### config.mk
export PLATFORM = ihp-sg13g2
export DESIGN_NAME = cfg_strobe_tx_flat
export DESIGN_NICKNAME = d
export VERILOG_FILES = /design/src/rtl/cfg_strobe_tx_if.sv /design/src/rtl/cfg_strobe_tx.sv /design/src/flat_wrapper.sv
export SDC_FILE = /design/constraint.sdc
export NUM_CORES = 1
export LEC_CHECK = 0
export ABC_AREA = 1
export BUFFER_PORTS_ARGS = -buffer_cell sg13g2_buf_2
export CAP_MARGIN = 20
export CELL_PAD_IN_SITES_DETAIL_PLACEMENT = 0
export CELL_PAD_IN_SITES_GLOBAL_PLACEMENT = 1
export CORE_MARGIN = 22
export CORE_UTILIZATION = 52
export DETAILED_ROUTE_END_ITERATION = 6
export GPL_ROUTABILITY_DRIVEN = 0
export GPL_TIMING_DRIVEN = 1
export HOLD_SLACK_MARGIN = 0.15
export MAX_ROUTING_LAYER = Metal4
export PLACE_DENSITY = 0.93
export SYNTH_ARGS = -nofsm -noshare
export SYNTH_HDL_FRONTEND = slang
export SYNTH_SLANG_ARGS = --single-unit
### constraint.sdc
create_clock -name clk -period 2.55 [get_ports clk]
set_input_delay 0.3825 -clock clk [delete_from_list [all_inputs] [get_ports clk]]
set_output_delay 0.3825 -clock clk [all_outputs]
set_load 0.02 [all_outputs]
### src/rtl/cfg_strobe_tx_if.sv
// Write-request channel into cfg_strobe_tx.
// One 16-bit config word moves on each cycle where s_valid and s_ready are both high.
//
// Signals:
//   s_valid  master -> slave   write request valid
//   s_ready  slave  -> master  request accepted this cycle when s_valid is high
//   s_addr   master -> slave   config word address (0-7)
//   s_data   master -> slave   config word; [7:0] low byte, [15:8] high byte
//   s_be     master -> slave   byte enables; [0] low byte, [1] high byte
interface cfg_strobe_tx_if;
  logic        s_valid;
  logic        s_ready;
  logic [2:0]  s_addr;
  logic [15:0] s_data;
  logic [1:0]  s_be;

  modport master (
    output s_valid,
    output s_addr,
    output s_data,
    output s_be,
    input  s_ready
  );

  modport slave (
    input  s_valid,
    input  s_addr,
    input  s_data,
    input  s_be,
    output s_ready
  );
endinterface

### src/rtl/cfg_strobe_tx.sv
// Transmitter for the synth's byte-wide config port.
// Buffers 16-bit config-word writes in a small FIFO and sends each enabled byte as a strobed
// transfer. For every byte, data, address and byte select are set up first, then a strobe pulse
// follows, and then a low tail during which they are still held. The strobe is long enough to cover
// the receiver's 2-flop synchronizer plus its write-deferral retries.
//
// Ports:
//   clk         clock
//   rst_n       asynchronous active-low reset
//   req         write-request channel (slave side): s_valid/s_ready/s_addr/s_data/s_be
//   cfg_data    byte to the receiver's ui_in
//   cfg_addr    word address, to uio_in[3:1]
//   cfg_addr0   byte select (0 low, 1 high), to uio_in[0]
//   cfg_strobe  write strobe, to uio_in[7]
//   busy        FIFO non-empty or a transfer in progress
module cfg_strobe_tx #(
  parameter int unsigned FIFO_LOG2    = 2,
  parameter int unsigned SETUP_CYCLES = 2,
  parameter int unsigned HIGH_CYCLES  = 8,
  parameter int unsigned LOW_CYCLES   = 4
) (
  input  logic                clk,
  input  logic                rst_n,
  cfg_strobe_tx_if.slave      req,
  output logic [7:0]          cfg_data,
  output logic [2:0]          cfg_addr,
  output logic                cfg_addr0,
  output logic                cfg_strobe,
  output logic                busy
);

  // ---------------------------------------------------------------------------------------------
  // Phase counter sizing
  // ---------------------------------------------------------------------------------------------
  localparam int unsigned Depth  = 1 << FIFO_LOG2;
  localparam int unsigned CntMax = (SETUP_CYCLES > HIGH_CYCLES) ?
                                   ((SETUP_CYCLES > LOW_CYCLES) ? SETUP_CYCLES : LOW_CYCLES) :
                                   ((HIGH_CYCLES > LOW_CYCLES) ? HIGH_CYCLES : LOW_CYCLES);
  localparam int unsigned CntW   = (CntMax > 1) ? $clog2(CntMax) : 1;

  // The counter holds "cycles remaining minus one", so a phase of N cycles loads N-1.
  localparam logic [CntW-1:0] SetupLoad = CntW'(SETUP_CYCLES - 1);
  localparam logic [CntW-1:0] HighLoad  = CntW'(HIGH_CYCLES - 1);
  localparam logic [CntW-1:0] LowLoad   = CntW'(LOW_CYCLES - 1);

  typedef enum logic [1:0] {
    StIdle,
    StSetup,
    StHigh,
    StLow
  } state_e;

  typedef struct packed {
    logic [2:0]  addr;
    logic [15:0] data;
    logic [1:0]  be;
  } entry_t;

  // ---------------------------------------------------------------------------------------------
  // FIFO
  // ---------------------------------------------------------------------------------------------
  // Pointers carry one extra bit so that full and empty differ only in the MSB.
  entry_t             mem_q [Depth];
  logic [FIFO_LOG2:0] wptr_q, wptr_d;
  logic [FIFO_LOG2:0] rptr_q, rptr_d;
  logic               fifo_empty;
  logic               fifo_full;
  logic               push;
  logic               pop;
  entry_t             head;

  assign fifo_empty = (wptr_q == rptr_q);
  assign fifo_full  = (wptr_q[FIFO_LOG2] != rptr_q[FIFO_LOG2]) &&
                      (wptr_q[FIFO_LOG2-1:0] == rptr_q[FIFO_LOG2-1:0]);
  assign req.s_ready = !fifo_full;
  assign push        = req.s_valid && !fifo_full;
  assign head        = mem_q[rptr_q[FIFO_LOG2-1:0]];

  always_comb begin
    wptr_d = wptr_q;
    rptr_d = rptr_q;
    if (push) begin
      wptr_d = wptr_q + 1'b1;
    end
    if (pop) begin
      rptr_d = rptr_q + 1'b1;
    end
  end

  // Storage needs no reset: a word is only read after it has been written.
  always_ff @(posedge clk) begin
    if (push) begin
      mem_q[wptr_q[FIFO_LOG2-1:0]] <= '{addr: req.s_addr, data: req.s_data, be: req.s_be};
    end
  end

  always_ff @(posedge clk or negedge rst_n) begin
    if (!rst_n) begin
      wptr_q <= '0;
      rptr_q <= '0;
    end else begin
      wptr_q <= wptr_d;
      rptr_q <= rptr_d;
    end
  end

  // ---------------------------------------------------------------------------------------------
  // Transfer FSM
  // ---------------------------------------------------------------------------------------------
  state_e          state_q, state_d;
  logic [CntW-1:0] cnt_q, cnt_d;
  logic [7:0]      hi_byte_q, hi_byte_d;   // high byte kept for the second half of a 2-byte word
  logic            pend_hi_q, pend_hi_d;   // high byte still to send after the current one
  logic [7:0]      cfg_data_q, cfg_data_d;
  logic [2:0]      cfg_addr_q, cfg_addr_d;
  logic            cfg_addr0_q, cfg_addr0_d;
  logic            cfg_strobe_q, cfg_strobe_d;

  always_comb begin
    state_d      = state_q;
    cnt_d        = cnt_q;
    hi_byte_d    = hi_byte_q;
    pend_hi_d    = pend_hi_q;
    cfg_data_d   = cfg_data_q;
    cfg_addr_d   = cfg_addr_q;
    cfg_addr0_d  = cfg_addr0_q;
    cfg_strobe_d = cfg_strobe_q;
    pop          = 1'b0;

    unique case (state_q)
      StIdle: begin
        if (!fifo_empty) begin
          pop = 1'b1;
          // A word with no enabled bytes is consumed without touching the bus.
          if (head.be != 2'b00) begin
            state_d    = StSetup;
            cnt_d      = SetupLoad;
            cfg_addr_d = head.addr;
            hi_byte_d  = head.data[15:8];
            pend_hi_d  = (head.be == 2'b11);
            if (head.be[0]) begin
              cfg_data_d  = head.data[7:0];
              cfg_addr0_d = 1'b0;
            end else begin
              cfg_data_d  = head.data[15:8];
              cfg_addr0_d = 1'b1;
            end
          end
        end
      end

      StSetup: begin
        if (cnt_q == '0) begin
          state_d      = StHigh;
          cnt_d        = HighLoad;
          cfg_strobe_d = 1'b1;
        end else begin
          cnt_d = cnt_q - 1'b1;
        end
      end

      StHigh: begin
        if (cnt_q == '0) begin
          state_d      = StLow;
          cnt_d        = LowLoad;
          cfg_strobe_d = 1'b0;
        end else begin
          cnt_d = cnt_q - 1'b1;
        end
      end

      StLow: begin
        if (cnt_q == '0) begin
          if (pend_hi_q) begin
            // Second byte of the same word: address is unchanged, only data and select move.
            state_d     = StSetup;
            cnt_d       = SetupLoad;
            cfg_data_d  = hi_byte_q;
            cfg_addr0_d = 1'b1;
            pend_hi_d   = 1'b0;
          end else begin
            state_d = StIdle;
          end
        end else begin
          cnt_d = cnt_q - 1'b1;
        end
      end

      default: begin
        state_d      = StIdle;
        cfg_strobe_d = 1'b0;
      end
    endcase
  end

  always_ff @(posedge clk or negedge rst_n) begin
    if (!rst_n) begin
      state_q      <= StIdle;
      cnt_q        <= '0;
      hi_byte_q    <= '0;
      pend_hi_q    <= 1'b0;
      cfg_data_q   <= '0;
      cfg_addr_q   <= '0;
      cfg_addr0_q  <= 1'b0;
      cfg_strobe_q <= 1'b0;
    end else begin
      state_q      <= state_d;
      cnt_q        <= cnt_d;
      hi_byte_q    <= hi_byte_d;
      pend_hi_q    <= pend_hi_d;
      cfg_data_q   <= cfg_data_d;
      cfg_addr_q   <= cfg_addr_d;
      cfg_addr0_q  <= cfg_addr0_d;
      cfg_strobe_q <= cfg_strobe_d;
    end
  end

  // ---------------------------------------------------------------------------------------------
  // Outputs
  // ---------------------------------------------------------------------------------------------
  assign cfg_data   = cfg_data_q;
  assign cfg_addr   = cfg_addr_q;
  assign cfg_addr0  = cfg_addr0_q;
  assign cfg_strobe = cfg_strobe_q;
  assign busy       = !fifo_empty || (state_q != StIdle);

endmodule
### src/flat_wrapper.sv
// flat-port wrapper written by rule: the top's interface ports become plain ports
module cfg_strobe_tx_flat 
#(
  parameter int unsigned FIFO_LOG2    = 2,
  parameter int unsigned SETUP_CYCLES = 2,
  parameter int unsigned HIGH_CYCLES  = 8,
  parameter int unsigned LOW_CYCLES   = 4
)
  (clk, rst_n, cfg_data, cfg_addr, cfg_addr0, cfg_strobe, busy, req_s_valid, req_s_addr, req_s_data, req_s_be, req_s_ready);
  cfg_strobe_tx_if req_i ();
  input  logic clk;
  input  logic rst_n;
  output logic [7:0] cfg_data;
  output logic [2:0] cfg_addr;
  output logic cfg_addr0;
  output logic cfg_strobe;
  output logic busy;
  input wire logic [$bits(req_i.s_valid)-1:0] req_s_valid;
  input wire logic [$bits(req_i.s_addr)-1:0] req_s_addr;
  input wire logic [$bits(req_i.s_data)-1:0] req_s_data;
  input wire logic [$bits(req_i.s_be)-1:0] req_s_be;
  output wire logic [$bits(req_i.s_ready)-1:0] req_s_ready;
  assign req_i.s_valid = req_s_valid;
  assign req_i.s_addr = req_s_addr;
  assign req_i.s_data = req_s_data;
  assign req_i.s_be = req_s_be;
  assign req_s_ready = req_i.s_ready;
  cfg_strobe_tx #(.FIFO_LOG2(FIFO_LOG2), .SETUP_CYCLES(SETUP_CYCLES), .HIGH_CYCLES(HIGH_CYCLES), .LOW_CYCLES(LOW_CYCLES)) u_core (.clk(clk), .rst_n(rst_n), .req(req_i), .cfg_data(cfg_data), .cfg_addr(cfg_addr), .cfg_addr0(cfg_addr0), .cfg_strobe(cfg_strobe), .busy(busy));
endmodule
After elaboration in Yosys (flattened, before gate mapping)
Memory sizes are Yosys's and may differ from the RTL's. Index checks and enable logic that the tools add are counted.

Add/sub/neg operators: 3. Eq/ne operators: 14. Mux-type cells: 36. Bitwise gates (word level): 1. Reductions and logical operators: 17.

Operators with widths (count): $mux 8 (5); $mux 3 (6); $pmux 8 s2 (1); $mux 1 (14); $pmux 3 s4 (1); $mux 2 (5); $ne 2x1->1 const B (5); $reduce_and 5->1 (2); $reduce_and 3->1 (3); $pmux 2 s4 (1); $reduce_bool 2->1 (4); $add 3x1->3 const B (2); $eq 2x2->1 const B (3); $pmux 1 s2 (3); $reduce_and 4->1 (1); $eq 3x3->1 (1); $logic_not 3->1 (1); $ne 3x2->1 const B (1); $sub 3x1->3 const B (1); $eq 2x1->1 const B (1); $eq 2x2->1 (1); $logic_and 1x1->1 (2); $logic_not 1->1 (2); $logic_not 2->1 (1); other kinds (4) (4).

Register bits: 33. Bits in writable memories: 84. Input bits: 24. Output and inout port bits: 15. Logic and storage cells: 82. Memories kept: 1.

Memories: u_core.mem_q (words 4, bits a word 21, read ports 1, clocked after memory_dff 0, write ports 1, line cfg_strobe_tx.sv:63) `entry_t mem_q [Depth];`.

Depth between registers and ports, before layout
Gate-level depths: netlist of the first run.

Word-level depth: 6. Mapped depth: 12. Depth with buffers taken out: 11.

Worst setup path before layout of the first run
Ideal clock, no wire load.

Path kind: reg-to-reg. Start: reg u_core.rptr_q[1]. End: mem u_core.mem_q[2][12] in the netlist's numbering. Setup time: 0.126 ns. Arrival: 1.012 ns. Required time: 2.424 ns. Slack: 1.411 ns. Cell stages (with the launch flop): 13. Path buffers: 4. Period minus slack after synthesis: 1.139 ns. Cells stage by stage: dfrbpq_1 > buf_8 > xnor2_1 > nand2_1 > or2_1 > buf_2 > nand2_2 > inv_1 > nand2_1 > buf_8 > buf_8 > nand2_1 > o21ai_1.

Longest elaborated chain between the ends: 6.

RTL lines: from (decl) (line cfg_strobe_tx.sv:65) `logic [FIFO_LOG2:0] rptr_q, rptr_d;`; from (signal assigned) (line cfg_strobe_tx.sv:103) `rptr_q <= rptr_d;`; $eq 2x2->1 (line cfg_strobe_tx.sv:74) `(wptr_q[FIFO_LOG2-1:0] == rptr_q[FIFO_LOG2-1:0]);`; $logic_and 1x1->1 (line cfg_strobe_tx.sv:73) `assign fifo_full = (wptr_q[FIFO_LOG2] != rptr_q[FIFO_LOG2]) &&`; $logic_not 1->1; named net req_s_ready (line flat_wrapper.sv:22) `output wire logic [$bits(req_i.s_ready)-1:0] req_s_ready;`; $logic_and 1x1->1 (line cfg_strobe_tx.sv:76) `assign push = req.s_valid && !fifo_full;`; $mux 1 (line cfg_strobe_tx.sv:92) `if (push) begin`; $mux 1 (implied by the code) (line cfg_strobe_tx.sv:93) `mem_q[wptr_q[FIFO_LOG2-1:0]] <= '{addr: req.s_addr, data: req.s_data, be: req.s_be};`; to (decl) (line cfg_strobe_tx.sv:63).

The timed path passes the listed nets, and every way through them passes these cells.

Worst setup path in the final report of the first run
Start: reg u_core.rptr_q[0]. End: mem u_core.mem_q[0][15] in the netlist's numbering.

Longest elaborated chain between the ends: 6.

RTL lines (line): $eq 2x2->1 (cfg_strobe_tx.sv:74); $logic_and 1x1->1 (cfg_strobe_tx.sv:73); $logic_not 1->1 (cfg_strobe_tx.sv:76); $logic_and 1x1->1 (cfg_strobe_tx.sv:76); $mux 1 (cfg_strobe_tx.sv:92); $mux 1 (implied by the code) (cfg_strobe_tx.sv:93).

Every way passes these cells.

==> results.json, run 1 <==
{
  "dp_slack_ps": 825,
  "wl_per_cell_um": 21.5,
  "endpoint_kind": "flop",
  "drt_pass1_iterations": 5,
  "grt_pass1_wl_um": 29700,
  "r2r-end": "u_core.mem_q[0][15]$_DFFE_PP_",
  "path_clk_slew_ps": 20,
  "finalWirelength_um": 18400,
  "required_ps": 2780,
  "cts_setup_buffers": 0,
  "path_max_fanout": 7,
  "crit_type": "flop to flop",
  "dieArea_mm2": 0.0341,
  "yosysSeqAreaShare": 0.557,
  "crit-reg2reg-launch": "u_core.rptr_q[0]$_DFFE_PN0P_",
  "clock_skew_ps": 6.30,
  "drt_iter0_drc": 234,
  "hold_viol": 0,
  "num_io_pins": 39,
  "rsz0062_at_grt": "false",
  "antenna_cells": 0,
  "cts_made_buffers": 49,
  "fmax_mhz": 561,
  "cts_hold_buf": 0,
  "wl_metal3_um": 7950,
  "die_y_um": 185,
  "ant_nets": 0,
  "maxSlewHeadroom": 0.839,
  "cap_viol_max_count": 0,
  "ir_drop_mv": 8.14,
  "cts_tree": "built",
  "period_minus_slack_ps": 1780,
  "post-dp-hpwl_um": 13700,
  "tap_cells": 0,
  "area_growth_pct": 23.1,
  "cts_resized": 0,
  "drv_fanout": 1,
  "coreArea_mm2": 0.0196,
  "fin_ws_ps": 767,
  "grt_antenna_before_repair": 0,
  "die_x_um": 185,
  "tightest_slew_ps": 402,
  "routed_via_density": 5.52,
  "yosysTopAreaCell": "dfrbpq_1",
  "synth_area_leaders": "dfrbpq_1 56%, nand2_1 15%, o21ai_1 8.8%, nor2_1 4.5%, buf_8 2.3%",
  "insertion_delay_ps": 370,
  "grt_pass1_vias": 4759,
  "clockBufferDepth": 3,
  "clock_sinks": 117,
  "setup.worst_path.start_class": "flop",
  "grt_max_degree": 17,
  "metal2_length_um": 9890,
  "hold_ws_ps": 190,
  "ys_seq_elements": 117,
  "finalSetupTns_ps": 0,
  "ctsRootBufferMaster": "buf_8",
  "yosysTopAreaCellShare": 0.557,
  "rrSetupSlack_ps": 770,
  "layout-drive-gt1-share": 0.117,
  "synth-warning-count": 1,
  "period_share": 0.699,
  "syn_area_mm2": 0.0103,
  "vias": 4711,
  "fill_cells": 999,
  "reg2reg_depth": 12,
  "fin_nets": 868,
  "hold_path_class": "input port to asynchronous set/reset pin",
  "start_util": 0.525,
  "power.density_mw_per_mm2": 700,
  "io_buffer_count": 38,
  "synthCells": 658,
  "synth_cell_types": 30,
  "avgSynthCellArea_um2": 15.6,
  "overflow": 0,
  "rows": 37,
  "gr-usage-all-layers": 0.105,
  "status": "finished, violations left",
  "leakage_nw": 515,
  "violations": "max-fanout violations",
  "drc": 0,
  "critical_path_arrival_ps": 2010,
  "setup_viol": 0,
  "metal4_length_um": 520,
  "htree_levels": 5,
  "finalMaxSlewViolations": 0
}
metal layers:
layer	track usage	vias to the layer above	part of all wire
Metal2	0.194	2115	0.54
Metal4	0.00134	0	0.028
Metal5	-	-	0
Metal1	-	2500	-
Metal3	0.116	96	0.43
state kept, by name, summed over array words and instances (netlist names):
name	flops
u_core.state_q	2
u_core.mem_q	84
u_core.cfg_data	8
u_core.cfg_addr	3
u_core.hi_byte_q	8
u_core.pend_hi_q	1
u_core.cfg_strobe	1
u_core.cnt_q	3
u_core.wptr_q	3
u_core.cfg_addr0	1
u_core.rptr_q	3
how the worst max path moves through the flow:
stage | start | cells after the start | slack (ps) | endpoint
CTS | u_core.rptr_q[0]$_DFFE_PN0P_ | 12 | 760 | u_core.mem_q[0][15]$_DFFE_PP_
finish | u_core.rptr_q[0]$_DFFE_PN0P_ | 12 | 770 | u_core.mem_q[0][15]$_DFFE_PP_
global route | u_core.rptr_q[0]$_DFFE_PN0P_ | 12 | 590 | u_core.mem_q[0][15]$_DFFE_PP_
global placement | u_core.rptr_q[0]$_DFFE_PN0P_ | 12 | 920 | u_core.mem_q[0][17]$_DFFE_PP_
detailed placement | u_core.rptr_q[0]$_DFFE_PN0P_ | 12 | 820 | u_core.mem_q[0][15]$_DFFE_PP_
floorplan | u_core.rptr_q[1]$_DFFE_PN0P_ | 12 | 1410 | u_core.mem_q[2][12]$_DFFE_PP_
layout make-up:
cell class / instances / area, um^2 / share of cell area
multi-input combinational: 464 / 3830 / 0.302
timing repair buffer: 91 / 731 / 0.0577
sequential: 117 / 5730 / 0.452
tie: 84 / 610 / 0.0481
clock buffer: 49 / 1500 / 0.119
inverter: 37 / 203 / 0.0160
clock inverter: 11 / 59.9 / 0.00473
critical path: stages, from the launching register on:
cell      delay, ps
dfrbpq_1        250
buf_1           200
xnor2_1         130
nand2_1         100
or2_1           160
nand2_2          60
inv_1            40
nand2_1         130
buf_1           170
buf_2           140
buf_1           140
nand2_1          70
o21ai_1          50
cell usage after synthesis (all sizes together):
master,instances
nand2,217
dfrbpq,117
o21ai,100
nor2,67
buf,39
inv,37
nand3,26
nor3,19
xnor2,8
nand2b,7
nor2b,4
a21oi,3
a221oi,3
and3,3
nand4,2
a21o,1
a22oi,1
nand3b,1
or2,1
tiehi,1
xor2,1
per-stage QoR:
step / power (mW) / std cells / cell area, um^2 / util
finish: 8.87 / 853 / 12700 / 0.646
detailed placement: 6.27 / 793 / 11100 / 0.566
global placement: 6.18 / 793 / 11100 / 0.566
global route: 9.37 / 853 / 12700 / 0.646
CTS: 8.90 / 853 / 12700 / 0.646
floorplan: 5.70 / 741 / 10900 / -
where the power goes:
part | switching (mW) | internal (mW)
sequential | 0.300 | 3.68
combinational | 1.46 | 0.827
clock | 0.732 | 1.87
logic make-up after synthesis:
group / Yosys count / share of synthesized area
flip-flops: 117 / 0.557
AND/OR/NAND/NOR: 347 / 0.261
XOR/XNOR: 9 / 0.0127
other: 1 / 0.000705
buffers and inverters: 76 / 0.0707
AO/OA/AOI/OAI: 108 / 0.0978
cell usage in the layout (no fill, tap or decap), drive strengths merged:
| master | instances |
|---|---|
| a21o | 1 |
| a21oi | 3 |
| a221oi | 3 |
| a22oi | 1 |
| and3 | 3 |
| buf | 140 |
| dfrbpq | 117 |
| inv | 48 |
| nand2 | 217 |
| nand2b | 7 |
| nand3 | 26 |
| nand3b | 1 |
| nand4 | 2 |
| nor2 | 67 |
| nor2b | 4 |
| nor3 | 19 |
| o21ai | 100 |
| or2 | 1 |
| tiehi | 84 |
| xnor2 | 8 |
| xor2 | 1 |
No activity file was read; power rests on OpenSTA's default activity.
==> run 2: changes to the inputs <==
Settings changed: CORE_UTILIZATION 52 to 48, PLACE_DENSITY 0.93 to 0.87.
Clock period 2.55 ns to 1.65 ns, I/O delays scaled along.
==> run 2 against run 1 <==
The run still ends with max-fanout violations unresolved. Critical path depth fell by 2. Largest power group unchanged. First-iteration DRC count fell by 14%. Cell area rose by 4.6%. Clock skew rose by 4.2 ps. Non-clock buffer count rose by 40. Via count rose by 4.2%.
==> results.json, run 2 (synthesized netlist as in run 1, its figures left out) <==
{
  "status": "finished, violations left",
  "violations": "max-fanout violations",
  "grt_max_degree": 17,
  "final_common_cell": "nand2_1",
  "path_delay_family": "simple AND/OR/NAND/NOR gates",
  "power.density_mw_per_mm2": 1050,
  "period_minus_slack_ps": 1490,
  "leakage_nw": 579,
  "clock_sinks": 117,
  "drt_pass1_iterations": 4,
  "cp_slowest_cell": "dfrbpq_1",
  "gr-usage-metal4": 0,
  "tap_cells": 0,
  "cts_tree": "built",
  "ant_nets": 0,
  "fin_nets": 908,
  "crit-reg2reg-launch": "u_core.wptr_q[0]$_DFFE_PN0P_",
  "rrSetupSlack_ps": 160,
  "coreArea_mm2": 0.0210,
  "startpoint": "u_core.wptr_q[0]$_DFFE_PN0P_",
  "rows": 38,
  "htree_levels": 5,
  "num_io_pins": 39,
  "crit_cells": 10,
  "dieArea_mm2": 0.0363,
  "layout-drive-gt1-share": 0.121,
  "area_growth_pct": 28.7,
  "setup.worst_path.start_class": "flop",
  "gr-usage-all-layers": 0.103,
  "largest_reg_flops": 84,
  "crit_end": "u_core.mem_q[0][4]$_DFFE_PP_",
  "tightest_slew_ps": 252,
  "insertion_delay_ps": 370,
  "grt_util_metal3": 0.115,
  "rsz0062_at_grt": "false",
  "endpoint_kind": "flop",
  "vias": 4907,
  "grt_antenna_before_repair": 0,
  "drt_iter0_drc": 202,
  "finalSetupTns_ps": 0,
  "hold_viol": 0,
  "antenna_cells": 0,
  "cts_made_buffers": 49,
  "r2r-end": "u_core.mem_q[0][4]$_DFFE_PP_",
  "drc": 0,
  "reg2reg_depth": 10,
  "start_util": 0.491,
  "hold_path_class": "flop to flop",
  "routed_via_density": 5.49,
  "grt_pass1_vias": 4959,
  "drv_fanout": 1,
  "fmax_mhz": 672,
  "grtUsagemetal2": 0.190,
  "grt_pass1_wl_um": 31100,
  "required_ps": 1880,
  "path_clk_slew_ps": 30,
  "finalWirelength_um": 19300,
  "setup_viol": 0,
  "crit_chain": "xnor2_1 -> nand2_1 -> or2_1 -> nand2_2 -> inv_1 -> nand2_2 -> buf_8 -> buf_1 -> buf_1 -> o21ai_1",
  "overflow": 0,
  "finalMaxSlewViolations": 0,
  "wl_per_cell_um": 21.6,
  "final_cell_mix": "212 x nand2_1, 117 x dfrbpq_1, 100 x o21ai_1",
  "p_total_mw": 13.9,
  "clock_skew_ps": 10.5,
  "io_buffer_count": 38,
  "grt-busiest-layer": "Metal2",
  "critical_path_arrival_ps": 1720,
  "crit_type": "flop to flop",
  "ir_drop_mv": 48.9,
  "max_stage_delay_ps": 230,
  "post-dp-hpwl_um": 14000,
  "maxSlewHeadroom": 0.899,
  "die_x_um": 190,
  "die_y_um": 190,
  "cap_viol_max_count": 0,
  "period_share": 0.902,
  "path_max_fanout": 8,
  "path_buf_inv": 4,
  "clockBufferDepth": 3,
  "ctsRootBufferMaster": "buf_8"
}
## run 2: area by class of cell
type / instances / area, um^2
fill: 1054 / 7710
sequential: 117 / 5730
multi-input combinational: 464 / 3830
clock buffer: 49 / 1500
timing repair buffer: 131 / 1310
tie: 84 / 610
inverter: 37 / 203
clock inverter: 11 / 59.9
## run 2: worst min-delay path by stage
stage	startpoint	to	slack, ps	depth (start not counted)
3_5_place_dp	u_core.cfg_addr0$_DFFE_PN0P_	u_core.cfg_addr0$_DFFE_PN0P_	280	2
4_1_cts	u_core.cfg_addr0$_DFFE_PN0P_	u_core.cfg_addr0$_DFFE_PN0P_	280	2
5_1_grt	u_core.cfg_addr0$_DFFE_PN0P_	u_core.cfg_addr0$_DFFE_PN0P_	290	2
2_1_floorplan	u_core.rptr_q[2]$_DFFE_PN0P_	u_core.rptr_q[2]$_DFFE_PN0P_	260	1
3_3_place_gp	u_core.mem_q[0][20]$_DFFE_PP_	u_core.mem_q[0][20]$_DFFE_PP_	280	2
6_report	u_core.cfg_addr0$_DFFE_PN0P_	u_core.cfg_addr0$_DFFE_PN0P_	280	2
## run 2: metal layers
layer / vias up / part of all wire / wire length, um
Metal1: 2587 / - / -
Metal2: 2215 / 0.54 / 10300
Metal3: 105 / 0.44 / 8430
Metal4: 0 / 0.026 / 499
Metal5: - / 0 / 0
## run 2: worst register-to-register path: stages (launching register included)
cell	delay [ps]
dfrbpq_1	230
xnor2_1	110
nand2_1	70
or2_1	130
nand2_2	90
inv_1	70
nand2_2	190
buf_8	140
buf_1	150
buf_1	100
o21ai_1	70
## run 2: what timing repair did
item / 4_1_cts / 5_1_grt
gates resized for setup: 0 / 1
endpoints found under the hold margin: 87 / 0
hold buffers: 23 / 0
setup buffers: 0 / 0
endpoints found under the setup margin: 0 / 6
## run 2: per-stage QoR
stage          area (um^2)  std cells  setup slack, ps  hold slack [ps]  utilization
6_report             13200        893              162              283        0.632
5_1_grt              13200        893             16.5              293        0.632
4_1_cts              13200        893             12.9              284        0.632
3_5_place_dp         11300        810             28.3              276        0.539
3_3_place_gp         11300        809              217              276        0.539
2_1_floorplan        10900        741              511              264            -
## run 2: power breakdown
part,switching [mW],internal [mW]
clock,1.14,2.89
combinational,2.35,1.41
sequential,0.455,5.69
==> run 3: changes to the inputs <==
Settings changed: MAX_ROUTING_LAYER Metal4 to unset.
==> run 3 against run 2 <==
The run still ends with max-fanout violations unresolved. Largest cell class unchanged. Register-to-register slack hardly changed. Critical path type unchanged. Worst setup slack worse by 1.7 ps. Worst hold slack better by 1.5 ps.
==> results.json, run 3 (synthesized netlist as in run 1, its figures left out) <==
{
  "insertion_delay_ps": 370,
  "ctsRootBufferMaster": "buf_8",
  "power.density_mw_per_mm2": 1050,
  "post-dp-hpwl_um": 14000,
  "drc": 0,
  "crit_chain": "xnor2_1 -> nand2_1 -> or2_1 -> nand2_2 -> inv_1 -> nand2_2 -> buf_8 -> buf_1 -> buf_1 -> o21ai_1",
  "path_clk_slew_ps": 20,
  "period_minus_slack_ps": 1490,
  "clockBufferDepth": 3,
  "final_common_cell": "nand2_1",
  "die_x_um": 190,
  "antenna_cells": 0,
  "fmax_mhz": 671,
  "cap_viol_max_count": 0,
  "dieArea_mm2": 0.0363,
  "gr-usage-all-layers": 0.0739,
  "cts_setup_buffers": 0,
  "path_delay_family": "simple AND/OR/NAND/NOR gates",
  "hold_viol": 0,
  "period_share": 0.903,
  "crit_type": "flop to flop",
  "top_layer": "Metal4",
  "p_total_mw": 13.9,
  "ir_drop_mv": 49.4,
  "largest_reg_flops": 84,
  "rsz0062_at_grt": "false",
  "cts_tree": "built",
  "finalMaxSlewViolations": 0,
  "violations": "max-fanout violations",
  "grt_pass1_wl_um": 31000,
  "tap_cells": 0,
  "crit_cells": 10,
  "hold_depth": 2,
  "hold_ws_ps": 284,
  "cts_made_buffers": 49,
  "htree_levels": 5,
  "setup.worst_path.start_class": "flop",
  "required_ps": 1880,
  "max_stage_delay_ps": 230,
  "clock_sinks": 117,
  "fin_nets": 908,
  "metal4_length_um": 417,
  "routed_via_density": 5.42,
  "status": "finished, violations left",
  "clock_skew_ps": 9.95,
  "io_buffer_count": 38,
  "metal2_length_um": 10500,
  "hold_path_class": "flop to flop",
  "grt_pass1_vias": 4915,
  "drt_iter0_drc": 193,
  "endpoint_kind": "flop",
  "die_y_um": 190,
  "num_io_pins": 39,
  "grt_antenna_before_repair": 0,
  "leakage_nw": 579,
  "layout-drive-gt1-share": 0.121,
  "area_growth_pct": 28.7,
  "setup_viol": 0,
  "critical_path_arrival_ps": 1720,
  "ant_nets": 0,
  "overflow": 0,
  "reg2reg_depth": 10,
  "final_cell_mix": "212 x nand2_1, 117 x dfrbpq_1, 100 x o21ai_1",
  "path_max_fanout": 8,
  "finalWirelength_um": 19200,
  "vias": 4844,
  "path_buf_inv": 4,
  "drt_pass1_iterations": 4,
  "maxSlewHeadroom": 0.902,
  "rows": 38,
  "wl_per_cell_um": 21.5,
  "wl_metal3_um": 8300,
  "tightest_slew_ps": 246,
  "drv_fanout": 1,
  "coreArea_mm2": 0.0210,
  "cp_slowest_cell": "dfrbpq_1",
  "finalSetupTns_ps": 0,
  "start_util": 0.491,
  "grt_max_degree": 17
}
## run 3: worst paths after layout
kind | from | endpoint | slack (ps)
worst max-delay path | u_core.rptr_q[1]$_DFFE_PN0P_ | u_core.mem_q[0][4]$_DFFE_PP_ | 160
worst min-delay path | u_core.cfg_addr0$_DFFE_PN0P_ | u_core.cfg_addr0$_DFFE_PN0P_ | 280
worst max register to register | u_core.rptr_q[1]$_DFFE_PN0P_ | u_core.mem_q[0][4]$_DFFE_PP_ | 160
worst min register to register | u_core.cfg_addr0$_DFFE_PN0P_ | u_core.cfg_addr0$_DFFE_PN0P_ | 280
max in group asynchronous | rst_n | u_core.cfg_data[5]$_DFFE_PN0P_ | 730
min in group asynchronous | rst_n | u_core.state_q[1]$_DFFE_PN0P_ | 480
## run 3: stage by stage
step / utilization / worst slack (ps) / instances / instance area, um^2
2_1_floorplan: - / 511 / 741 / 10900
3_3_place_gp: 0.539 / 217 / 809 / 11300
3_5_place_dp: 0.539 / 28.3 / 810 / 11300
4_1_cts: 0.632 / 12.9 / 893 / 13200
5_1_grt: 0.632 / 20.1 / 893 / 13200
6_report: 0.632 / 160 / 893 / 13200
## run 3: timing repair
action,CTS,global route
resized for setup,0,1
setup endpoints to repair,0,6
hold endpoints to repair,87,0
hold buffers,23,0
## run 3: tightest hold or removal path, cell delays in order, from the launching register on
cell and delay, ps:
dfrbpq_1 170, nand2_1 40, nand2_1 40
## run 3: area by class of cell
type,count,area [um^2]
repair buffers,131,1310
clock inverters,11,59.9
tie cells,84,610
fillers,1054,7710
clock buffers,49,1500
inverters,37,203
multi-input cells,464,3830
flip-flops and latches,117,5730
## run 3: layer usage
layer   global-route usage  vias to the layer above
Metal1                   -                     2591
Metal2               0.189                     2168
Metal3               0.115                       85
Metal4                   0                        0
Metal5                   0                        -
## run 3: power by group
group	total, mW	internal (mW)	switching, mW
clock network	4.03	2.89	1.14
logic	3.76	1.41	2.35
registers	6.14	5.69	0.454
